==> src/rtl/logic_unit_pipe.sv <==
// logic_unit_pipe -- registered WIDTH-bit bitwise logic unit for the TRISC datapath.
//
// Eight bitwise ops over operands a and b (or the accumulator in place of b),
// one-deep output register with valid/ready handshake, registered zero/neg flags.
//
// Optional feature macro: LU_ACC_EN
//   defined   : accumulator register present; use_acc selects acc as the B operand;
//               acc takes every accepted result.
//   undefined : no accumulator; use_acc is ignored; B is always b.
//
// Ports:
//   clk       rising-edge clock
//   rst       synchronous, active-high reset
//   in_valid  operand set presented
//   in_ready  unit can accept operands this cycle (!out_valid || out_ready)
//   a, b      operands (WIDTH bits)
//   op        operation select: 000 AND, 001 XOR, 010 OR, 011 NOR,
//             100 NAND, 101 XNOR, 110 PASS A, 111 NOT A
//   use_acc   replace b with the accumulator (LU_ACC_EN builds only)
//   out_valid result register holds an unconsumed result
//   out_ready downstream consumes the result this cycle
//   result    registered result
//   zero      result == 0
//   neg       result[WIDTH-1]

// Single-bit logic cell; one instance per result bit.
module lu_bit_cell (
   input  logic [2:0] op,
   input  logic       a,
   input  logic       b,
   output logic       y
);
   always_comb begin
      y = 1'b0;
      case (op)
         3'b000: y = a & b;
         3'b001: y = a ^ b;
         3'b010: y = a | b;
         3'b011: y = ~(a | b);
         3'b100: y = ~(a & b);
         3'b101: y = ~(a ^ b);
         3'b110: y = a;
         3'b111: y = ~a;
         default: y = 1'b0;
      endcase
   end
endmodule

module logic_unit_pipe #(
   parameter int WIDTH = 8
) (
   input  logic             clk,
   input  logic             rst,
   input  logic             in_valid,
   output logic             in_ready,
   input  logic [WIDTH-1:0] a,
   input  logic [WIDTH-1:0] b,
   input  logic [2:0]       op,
   input  logic             use_acc,
   output logic             out_valid,
   input  logic             out_ready,
   output logic [WIDTH-1:0] result,
   output logic             zero,
   output logic             neg
);
   logic [WIDTH-1:0] eff_b;
   logic [WIDTH-1:0] nxt;
   logic             accept;

   // Ready whenever the output slot is empty or is being drained this cycle.
   assign in_ready = !out_valid || out_ready;
   assign accept   = in_valid && in_ready;

`ifdef LU_ACC_EN
   logic [WIDTH-1:0] acc;

   assign eff_b = use_acc ? acc : b;

   // acc follows every accepted result, whatever use_acc was.
   always_ff @(posedge clk) begin
      if (rst)
         acc <= '0;
      else if (accept)
         acc <= nxt;
   end
`else
   logic unused_use_acc;

   assign unused_use_acc = use_acc;
   assign eff_b          = b;
`endif

   for (genvar i = 0; i < WIDTH; i++) begin : g_lane
      lu_bit_cell u_cell (
         .op (op),
         .a  (a[i]),
         .b  (eff_b[i]),
         .y  (nxt[i])
      );
   end

   // Output register. Flags are registered alongside the result so they can
   // never disagree with it; a held result (out_ready=0) keeps all three stable.
   always_ff @(posedge clk) begin
      if (rst) begin
         result    <= '0;
         zero      <= 1'b1;
         neg       <= 1'b0;
         out_valid <= 1'b0;
      end else if (accept) begin
         result    <= nxt;
         zero      <= (nxt == '0);
         neg       <= nxt[WIDTH-1];
         out_valid <= 1'b1;
      end else if (out_ready) begin
         out_valid <= 1'b0;
      end
   end
endmodule

==> config.mk <==
export PLATFORM = asap7
export DESIGN_NAME = logic_unit_pipe
export DESIGN_NICKNAME = d
export VERILOG_FILES = /design/src/rtl/logic_unit_pipe.sv
export SDC_FILE = /design/constraint.sdc
export NUM_CORES = 1
export LEC_CHECK = 0
export BUFFER_PORTS_ARGS = -buffer_cell BUFx2_ASAP7_75t_R
export CORE_MARGIN = 1
export CORE_UTILIZATION = 45
export CORNER = WC
export DETAILED_ROUTE_END_ITERATION = 10
export PLACE_DENSITY = 0.74
export SLEW_MARGIN = 20
export SYNTH_ARGS = -nofsm -noshare
export SYNTH_HDL_FRONTEND = slang
export SYNTH_SLANG_ARGS = --single-unit
==> constraint.sdc <==
# times in ps, capacitances in fF
create_clock -name clk -period 1020 [get_ports clk]
set_clock_uncertainty 20 [all_clocks]
set_input_delay 204 -clock clk [delete_from_list [all_inputs] [get_ports clk]]
set_output_delay 204 -clock clk [all_outputs]
set_load 0.5 [all_outputs]
==> asap7_excerpts/config.mk <==
# From asap7/config.mk (excerpt)
# A value set with ?= is a default, which the design's own settings replace.
export DONT_USE_CELLS          = *x1p*_ASAP7* *xp*_ASAP7*
export DONT_USE_CELLS          += SDF* ICG*
export PLACE_DENSITY ?= 0.60
export MIN_ROUTING_LAYER       ?= M2
export MIN_CLK_ROUTING_LAYER   ?= M4
export MAX_ROUTING_LAYER       ?= M7
==> asap7_excerpts/tech.lef <==
# From asap7/lef/asap7_tech_1x_201209.lef (excerpt)
LAYER M1
  TYPE ROUTING ;
  DIRECTION VERTICAL ;
  PITCH 0.036 ;
  WIDTH 0.018 ;
END M1
LAYER M2
  TYPE ROUTING ;
  DIRECTION HORIZONTAL ;
  WIDTH 0.018 ;
  PITCH 0.045 0.036 ;
END M2
LAYER M3
  TYPE ROUTING ;
  DIRECTION VERTICAL ;
  PITCH 0.036 ;
  WIDTH 0.018 ;
END M3
LAYER M4
  TYPE ROUTING ;
  DIRECTION HORIZONTAL ;
  PITCH 0.048 ;
  WIDTH 0.024 ;
END M4
LAYER M5
  TYPE ROUTING ;
  DIRECTION VERTICAL ;
  PITCH 0.048 ;
  WIDTH 0.024 ;
END M5
LAYER M6
  TYPE ROUTING ;
  DIRECTION HORIZONTAL ;
  PITCH 0.064 ;
  WIDTH 0.032 ;
END M6
LAYER M7
  TYPE ROUTING ;
  DIRECTION VERTICAL ;
  PITCH 0.064 ;
  WIDTH 0.032 ;
  TYPE ROUTING ;
  DIRECTION VERTICAL ;
END M7
# From asap7/lef/asap7sc7p5t_28_R_1x_220121a.lef (excerpt)
SITE asap7sc7p5t
  CLASS CORE ;
  SIZE 0.054 BY 0.270 ;
END asap7sc7p5t
==> asap7_excerpts/setRC.tcl <==
# From asap7/setRC.tcl (excerpt)
# kohm/um and fF/um, for estimates until the routed wires are extracted.
set_layer_rc -layer M2 -resistance 4.62311E-02 -capacitance 1.84542E-01
set_layer_rc -layer M3 -resistance 3.63251E-02 -capacitance 1.53955E-01
set_layer_rc -layer M4 -resistance 2.03083E-02 -capacitance 1.89434E-01
set_layer_rc -layer M5 -resistance 1.93005E-02 -capacitance 1.71593E-01
set_layer_rc -layer M6 -resistance 1.18619E-02 -capacitance 1.76146E-01
set_layer_rc -layer M7 -resistance 1.25311E-02 -capacitance 1.47030E-01
set_wire_rc -signal -resistance 3.23151E-02 -capacitance 1.73323E-01
set_wire_rc -clock -resistance 5.13971E-02 -capacitance 1.44549E-01
==> asap7_excerpts/cells.lib <==
/* An excerpt, not the whole library; the values are those that the flow read. It holds, for a
   selection of cell families, the type with the most instances after synthesis. Some cells of the
   worst setup path after layout are included. Delay tables are given for some arcs of that path,
   cut to the rows and columns near its slews and loads. Of an arc's conditions, only those that set
   its delay on the path are kept. The other tables are samples, cut to their first index points.
   Units and nominal conditions, the same in each file, are given once. Everything else is left out.
   */
/* asap7/lib/NLDM/asap7sc7p5t_AO_RVT_SS_nldm_211120.lib.gz */
library (asap7sc7p5t_AO_RVT_SS_nldm_211120) {
  delay_model : table_lookup;
  capacitive_load_unit (1,ff);
  leakage_power_unit : "1pW";
  time_unit : "1ps";
  voltage_unit : "1V";
  nom_temperature : 100;
  nom_voltage : 0.63;
  operating_conditions (PVT_0P63V_100C) {
    process : 1;
    temperature : 100;
    voltage : 0.63;
  }
  lu_table_template (delay_template_7x7_x1) {
    variable_1 : input_net_transition;
    variable_2 : total_output_net_capacitance;
  }
  power_lut_template (power_template_7x7_x1) {
    variable_1 : input_transition_time;
    variable_2 : total_output_net_capacitance;
  }
  cell (AO21x1_ASAP7_75t_R) {
    area : 0.08748;
    leakage_power () {
      value : 1595.57;
    }
    pin (Y) {
      direction : output;
      function : "(A1 * A2) + (B)";
      max_capacitance : 46.08;
      internal_power () {
        related_pin : "B";
        when : "(!A1 * !A2)";
        rise_power (power_template_7x7_x1) {
          index_1 ("5, 10, 20");
          index_2 ("0.72, 1.44");
          values ( \
            "0.0825674, 0.085276", \
            "0.0801757, 0.0829891", \
            "0.0757783, 0.0782676" \
          );
        }
      }
    }
    pin (A1) {
      direction : input;
      capacitance : 0.514506;
    }
    pin (A2) {
      direction : input;
      capacitance : 0.528252;
    }
    pin (B) {
      direction : input;
      capacitance : 0.529141;
    }
  }
  cell (AO221x1_ASAP7_75t_R) {
    area : 0.1458;
    pin (Y) {
      direction : output;
      function : "(A1 * A2) + (B1 * B2) + (C)";
      max_capacitance : 46.08;
      timing () {
        related_pin : "C";
        timing_sense : positive_unate;
        timing_type : combinational;
        when : "(A1 * !A2 * B1 * !B2)";
        cell_fall (delay_template_7x7_x1) {
          index_1 ("20, 40");
          index_2 ("0.72, 1.44");
          values ( \
            "47.9478, 53.4969", \
            "52.3965, 57.9364" \
          );
        }
      }
    }
    pin (A1) {
      direction : input;
      capacitance : 0.437155;
    }
    pin (A2) {
      direction : input;
      capacitance : 0.404668;
    }
    pin (B1) {
      direction : input;
      capacitance : 0.483656;
    }
    pin (B2) {
      direction : input;
      capacitance : 0.451061;
    }
    pin (C) {
      direction : input;
      capacitance : 0.447895;
    }
  }
  cell (AO31x2_ASAP7_75t_R) {
    area : 0.23328;
    pin (Y) {
      direction : output;
      function : "(A1 * A2 * A3) + (B)";
      max_capacitance : 92.16;
      timing () {
        related_pin : "A3";
        timing_sense : positive_unate;
        timing_type : combinational;
        cell_fall (delay_template_7x7_x1) {
          index_1 ("20, 40, 80");
          index_2 ("1.44, 2.88");
          values ( \
            "33.8315, 38.491", \
            "38.6622, 43.3388", \
            "45.8574, 50.7646" \
          );
        }
      }
    }
    pin (A1) {
      direction : input;
      capacitance : 1.02485;
    }
    pin (A2) {
      direction : input;
      capacitance : 0.952211;
    }
    pin (A3) {
      direction : input;
      capacitance : 0.942882;
    }
    pin (B) {
      direction : input;
      capacitance : 0.85922;
    }
  }
}
/* asap7/lib/NLDM/asap7sc7p5t_INVBUF_RVT_SS_nldm_220122.lib.gz */
library (asap7sc7p5t_INVBUF_RVT_SS_nldm_211120) {
  lu_table_template (delay_template_7x7_x1) {
    variable_1 : input_net_transition;
    variable_2 : total_output_net_capacitance;
  }
  cell (BUFx2_ASAP7_75t_R) {
    area : 0.0729;
    leakage_power () {
      value : 1885.9;
    }
    pin (Y) {
      direction : output;
      function : "A";
      max_capacitance : 92.16;
      timing () {
        related_pin : "A";
        timing_sense : positive_unate;
        timing_type : combinational;
        cell_rise (delay_template_7x7_x1) {
          index_1 ("5, 10");
          index_2 ("11.52, 23.04");
          values ( \
            "58.0474, 95.0163", \
            "59.9505, 96.839" \
          );
        }
      }
    }
    pin (A) {
      direction : input;
      capacitance : 0.5065;
    }
  }
  cell (INVx1_ASAP7_75t_R) {
    area : 0.04374;
    leakage_power () {
      value : 707.158;
    }
    pin (Y) {
      direction : output;
      function : "!A";
      max_capacitance : 46.08;
      timing () {
        related_pin : "A";
        timing_sense : negative_unate;
        timing_type : combinational;
        cell_fall (delay_template_7x7_x1) {
          index_1 ("40, 80, 160");
          index_2 ("5.76, 11.52, 23.04");
          values ( \
            "45.8725, 73.6283, 129.002", \
            "61.344, 89.3587, 144.255", \
            "84.6722, 119.795, 176.055" \
          );
        }
      }
    }
    pin (A) {
      direction : input;
      capacitance : 0.578766;
    }
  }
}
/* asap7/lib/NLDM/asap7sc7p5t_OA_RVT_SS_nldm_211120.lib.gz */
library (asap7sc7p5t_OA_RVT_SS_nldm_211120) {
  lu_table_template (delay_template_7x7_x1) {
    variable_1 : input_net_transition;
    variable_2 : total_output_net_capacitance;
  }
  cell (OA211x2_ASAP7_75t_R) {
    area : 0.11664;
    pin (Y) {
      direction : output;
      function : "(A1 * B * C) + (A2 * B * C)";
      max_capacitance : 92.16;
      timing () {
        related_pin : "C";
        timing_sense : positive_unate;
        timing_type : combinational;
        when : "(A1 * A2 * B)";
        cell_fall (delay_template_7x7_x1) {
          index_1 ("10, 20, 40, 80, 160, 320");
          index_2 ("1.44, 2.88");
          values ( \
            "56.8892, 63.1709", \
            "60.2558, 66.5479", \
            "67.6786, 73.9354", \
            "82.7357, 88.9136", \
            "109.168, 115.834", \
            "146.833, 154.321" \
          );
        }
      }
    }
    pin (A1) {
      direction : input;
      capacitance : 0.452518;
    }
    pin (A2) {
      direction : input;
      capacitance : 0.481403;
    }
    pin (B) {
      direction : input;
      capacitance : 0.364942;
    }
    pin (C) {
      direction : input;
      capacitance : 0.375156;
    }
  }
}
# The excerpt's cells in the synthesized netlist
# synth_cell_usage
cell,count,total_area_um2
INVx1,31,1.356
AO21x1,29,2.537
BUFx2,14,1.021
OA211x2,12,1.400
AO221x1,5,0.729
AO31x2,1,0.233
types not in the excerpt (20),94,11.926
all cells,186,19.202

# Cell delays on the worst setup path of the routed design
# Loads are pin plus wire capacitance. Wire resistance can move a delay away from a plain table lookup.
# layout_launch
path_type,in2reg
port_arrival_ps,204.0
# layout_arcs
cell,pins,edge_in_out,wire_delay_in_ps,in_slew_ps,output_load_fF,cell_delay_ps,t_out_ps
BUFx2,A -> Y,rise -> rise,0.0,0.1,14.94,65.8,269.8
INVx1,A -> Y,rise -> fall,1.3,117.5,10.56,97.9,369.1
OA211x2,C -> Y,fall -> fall,1.1,131.6,0.51,95.6,465.7
AO221x1,C -> Y,fall -> fall,0.0,22.8,0.58,47.5,513.2
AO21x1,A2 -> Y,fall -> fall,0.0,19.0,1.43,36.8,550.1
OA211x2,C -> Y,fall -> fall,0.1,23.1,1.02,59.5,609.7
AO31x2,A3 -> Y,fall -> fall,0.1,21.8,0.60,31.6,641.4
# layout_capture
arrival_ps,641.4
required_ps,1053.0
slack_ps,411.6

==> metrics.txt <==
# TYPE chip_impl_metric gauge
chip_impl_metric{name="power.ir.vdd_worst",unit="V"} 0.0004126
chip_impl_metric{name="antenna_cells",unit=""} 0
chip_impl_metric{name="firstDrtPassIters",unit=""} 4
chip_impl_metric{name="slew_violations",unit=""} 0
chip_impl_metric{name="grt_first_pass_wirelength",unit="µm"} 559
chip_impl_info{name="cells_traversed_along_the_worst_timing_path",value="BUFx2 -> INVx1 -> OA211x2 -> AO221x1 -> AO21x1 -> OA211x2 -> AO31x2"} 1
chip_impl_info{name="hold_path_end",value="result[6]$_SDFFE_PP0P_"} 1
chip_impl_metric{name="finalCritPeriodShare",unit="%"} 59.65
chip_impl_metric{name="worst_hold_slack",unit="ps"} 65.89
chip_impl_metric{name="detailroute.via_count",unit=""} 1628
chip_impl_metric{name="critPathMaxFanout",unit=""} 24
chip_impl_metric{name="cts-htree-levels",unit=""} 1
chip_impl_info{name="setup.worst_path.class",value="in2reg"} 1
chip_impl_metric{name="cts.sinks",unit=""} 10
chip_impl_metric{name="yosysUniqueCellTypes",unit=""} 26
chip_impl_metric{name="postLayoutCellArea",unit="µm²"} 21.64
chip_impl_metric{name="synth_top_area_share",unit="%"} 15.19
chip_impl_metric{name="drive_above_1_share",unit="%"} 35.27
chip_impl_metric{name="finalSetupTns",unit="ps"} 0
chip_impl_info{name="holdCritStartpoint",value="result[6]$_SDFFE_PP0P_"} 1
chip_impl_info{name="synth.top_cells.by_area",value="DFFHQNx1 15%, AO21x1 13%, OA211x2 7.3%"} 1
chip_impl_metric{name="initial_core_util",unit="%"} 47.72
chip_impl_metric{name="synthToLayoutAreaGrowth",unit="%"} 12.68
chip_impl_info{name="synth_area_leader_cell",value="DFFHQNx1"} 1
chip_impl_metric{name="ff2ff_path_depth",unit=""} 4
chip_impl_metric{name="postCtsHoldBufs",unit=""} 0
chip_impl_info{name="timing.critical_path.max_delay_family",value="compound AO/OA/AOI/OAI gates"} 1
chip_impl_metric{name="globalRouteTotalUtil",unit="%"} 5.839
chip_impl_info{name="crit_path_end_kind",value="flop"} 1
chip_impl_metric{name="cts_max_path_buffers",unit=""} 2
chip_impl_metric{name="core-area",unit="µm²"} 40.24
chip_impl_metric{name="floorplan.die.height",unit="µm"} 8.532
chip_impl_metric{name="grt.overflow.total",unit=""} 0
chip_impl_metric{name="dp_worst_setup_slack",unit="ps"} 348.7
chip_impl_metric{name="rows",unit=""} 23
chip_impl_info{name="worstSetupStartpointType",value="input pin"} 1
chip_impl_metric{name="routed_wire_length_per_instance",unit="µm"} 1.328
chip_impl_info{name="tritoncts",value="built"} 1
chip_impl_metric{name="reg2reg_setup_slack",unit="ps"} 681
chip_impl_metric{name="dp_hpwl",unit="µm"} 254.9
chip_impl_metric{name="timing.critical_path.required",unit="ps"} 1053
chip_impl_metric{name="grt_pass1_vias",unit=""} 1419
chip_impl_metric{name="hold_depth",unit=""} 1
chip_impl_metric{name="worst-path-buf-inv",unit=""} 2
chip_impl_metric{name="power.density",unit="nW/µm²"} 1394
chip_impl_metric{name="grt_max_degree",unit=""} 45
chip_impl_info{name="status",value="completed"} 1
chip_impl_metric{name="netlist_area",unit="µm²"} 19.20
chip_impl_metric{name="finalWorstPathRequiredPeriod",unit="ps"} 608.4
chip_impl_info{name="cts.root.buffer_cell",value="BUFx2"} 1
chip_impl_metric{name="max_cap_violations",unit=""} 0
chip_impl_metric{name="routed_wl",unit="µm"} 336
chip_impl_metric{name="placedInstanceArea",unit="µm²"} 21.13
chip_impl_metric{name="synthCells",unit=""} 186
chip_impl_info{name="r2r_start",value="out_valid$_SDFFE_PP0P_"} 1
chip_impl_metric{name="post-cts-setup-buffers",unit=""} 0
chip_impl_info{name="grt_setup_unrepaired",value="no"} 1
chip_impl_metric{name="final_antenna_net_count",unit=""} 0
chip_impl_metric{name="final-hold-violation-count",unit=""} 0
chip_impl_metric{name="yosysWarnings",unit=""} 1
chip_impl_metric{name="clk_transition_reported_paths",unit="ps"} 26
chip_impl_metric{name="mappedNetlistNets",unit=""} 210
chip_impl_info{name="min_path_type",value="reg2reg"} 1
chip_impl_metric{name="cts_made_buffers",unit=""} 3
chip_impl_metric{name="synth_seq_area_share",unit="%"} 15.19
chip_impl_metric{name="leakage_power_summed_over_all_cells",unit="nW"} 224.6
chip_impl_metric{name="latest_clock_arrival_within_the_worst_skew_pair",unit="ps"} 55
chip_impl_info{name="cp_slowest_cell",value="INVx1"} 1
chip_impl_metric{name="timing.critical_path.arrival",unit="ps"} 641
chip_impl_info{name="regToRegEndpoint",value="zero$_SDFFE_PP1P_"} 1
chip_impl_metric{name="place.port_buffers",unit=""} 34
chip_impl_metric{name="pin_count",unit=""} 36
chip_impl_metric{name="yosys_register_bits",unit=""} 10
chip_impl_metric{name="vias_cell",unit=""} 6.435
chip_impl_info{name="critical-path-top-cell-by-count",value="OA211x2"} 1
chip_impl_metric{name="final_setup_violation_count",unit=""} 0
chip_impl_metric{name="postSynthAreaPerCell",unit="µm²"} 0.1032
chip_impl_metric{name="tightest_slew",unit="ps"} 167.7
chip_impl_metric{name="critical-path-max-stage-delay",unit="ps"} 98
chip_impl_metric{name="final_critical_path_setup_slack",unit="ps"} 411.6
chip_impl_metric{name="remaining_design_rule_violation_count",unit=""} 0
chip_impl_metric{name="design.die.area",unit="µm²"} 72.80
chip_impl_metric{name="timing.fmax",unit="GHz"} 1.644
chip_impl_metric{name="cts.repair.resized",unit=""} 0
chip_impl_metric{name="power",unit="W"} 0.00003017
chip_impl_metric{name="die_w",unit="µm"} 8.532
chip_impl_metric{name="globalplace.congestion",unit=""} 0.4812
chip_impl_metric{name="drt_iter0_drc",unit=""} 64
chip_impl_metric{name="slew_margin_rel",unit="%"} 47.59
chip_impl_metric{name="fin_nets",unit=""} 233
registers in the layout (all words and copies together) (netlist names):
| register | count |
|---|---|
| zero | 1 |
| out_valid | 1 |
| result | 8 |
where the power goes:
| group | internal (W) | switching, W |
|---|---|---|
| Combinational | 0.00000757 | 0.00000692 |
| Sequential | 0.0000101 | 0.000000318 |
| Clock | 0.00000235 | 0.00000273 |
| Total | 0.0000200 | 0.00000997 |
kinds of logic (layout without fill, tap and decap cells):
group	count (synthesis)	count (layout)	share of synthesized area (%)
AOI/OAI and AO/OA	68	68	38.27
buffers and inverters	50	71	17.46
and+or+nand+nor	51	51	24.30
DFF	10	10	15.19
adders and majority gates	7	7	4.784
area by class of cell:
type                            instances  area, µm²
Inverter                               32      1.458
Fill cell                             230      18.60
Clock buffer                            3     0.2187
Tap cell                               46      1.341
Timing Repair Buffer                   36      2.770
Sequential cell                        10      2.916
Multi-Input combinational cell        126      12.93
metal layers:
layer	track usage, %	up-vias	routed length, µm
M4	2.364	16	40
M7	0	-	0
M1	-	697	-
M3	10.89	83	154
M6	0	0	0
M2	12.51	832	124
M5	2.914	0	17
metrics by stage:
| step | instances | util [%] |
|---|---|---|
| 2_1_floorplan | 186 | - |
| 3_3_place_gp | 248 | 52.50 |
| 3_5_place_dp | 248 | 52.50 |
| 4_1_cts | 251 | 53.04 |
| 5_1_grt | 253 | 53.77 |
| 6_report | 253 | 53.77 |
synthesized netlist by cell type:
library cell  number
INVx1             31
AO21x1            29
BUFx2             14
OR3x1             13
OA211x2           12
DFFHQNx1          10
NAND2x1            9
OA21x2             8
OR4x1              8
AND3x1             7
MAJx2              7
NOR2x1             7
AO221x1            5
AO22x1             4
OAI21x1            4
BUFx12f            3
AND2x2             2
AND4x1             2
AO32x1             2
AOI21x1            2
OR2x2              2
AO31x2             1
AOI211x1           1
BUFx3              1
INVx5              1
NOR2x2             1
cells in the final DEF, fill, tap and decap left out, drive strengths merged:
cell and n:
NOR2 8, AO22 4, OA21 8, BUF 39
OR4 8, AOI21 2, OR2 2, AO31 1
OA211 12, AO32 2, DFFHQN 10, NAND2 9
MAJ 7, OAI21 4, AOI211 1, AO221 5
AND2 2, AO21 29, AND3 7, OR3 13
AND4 2, INV 32
how the worst max path moves through the flow:
| stage | cells after the start | endpoint | from | slack (ps) |
|---|---|---|---|---|
| 3_5_place_dp | 8 | result[5]$_SDFFE_PP0P_ | op[1] | 349 |
| 3_3_place_gp | 7 | zero$_SDFFE_PP1P_ | op[2] | 347 |
| 6_report | 7 | zero$_SDFFE_PP1P_ | op[2] | 412 |
| 4_1_cts | 8 | result[5]$_SDFFE_PP0P_ | op[1] | 413 |
| 5_1_grt | 7 | zero$_SDFFE_PP1P_ | op[2] | 397 |
| 2_1_floorplan | 8 | zero$_SDFFE_PP1P_ | op[1] | 483 |
(Power assumes the default switching activity.)
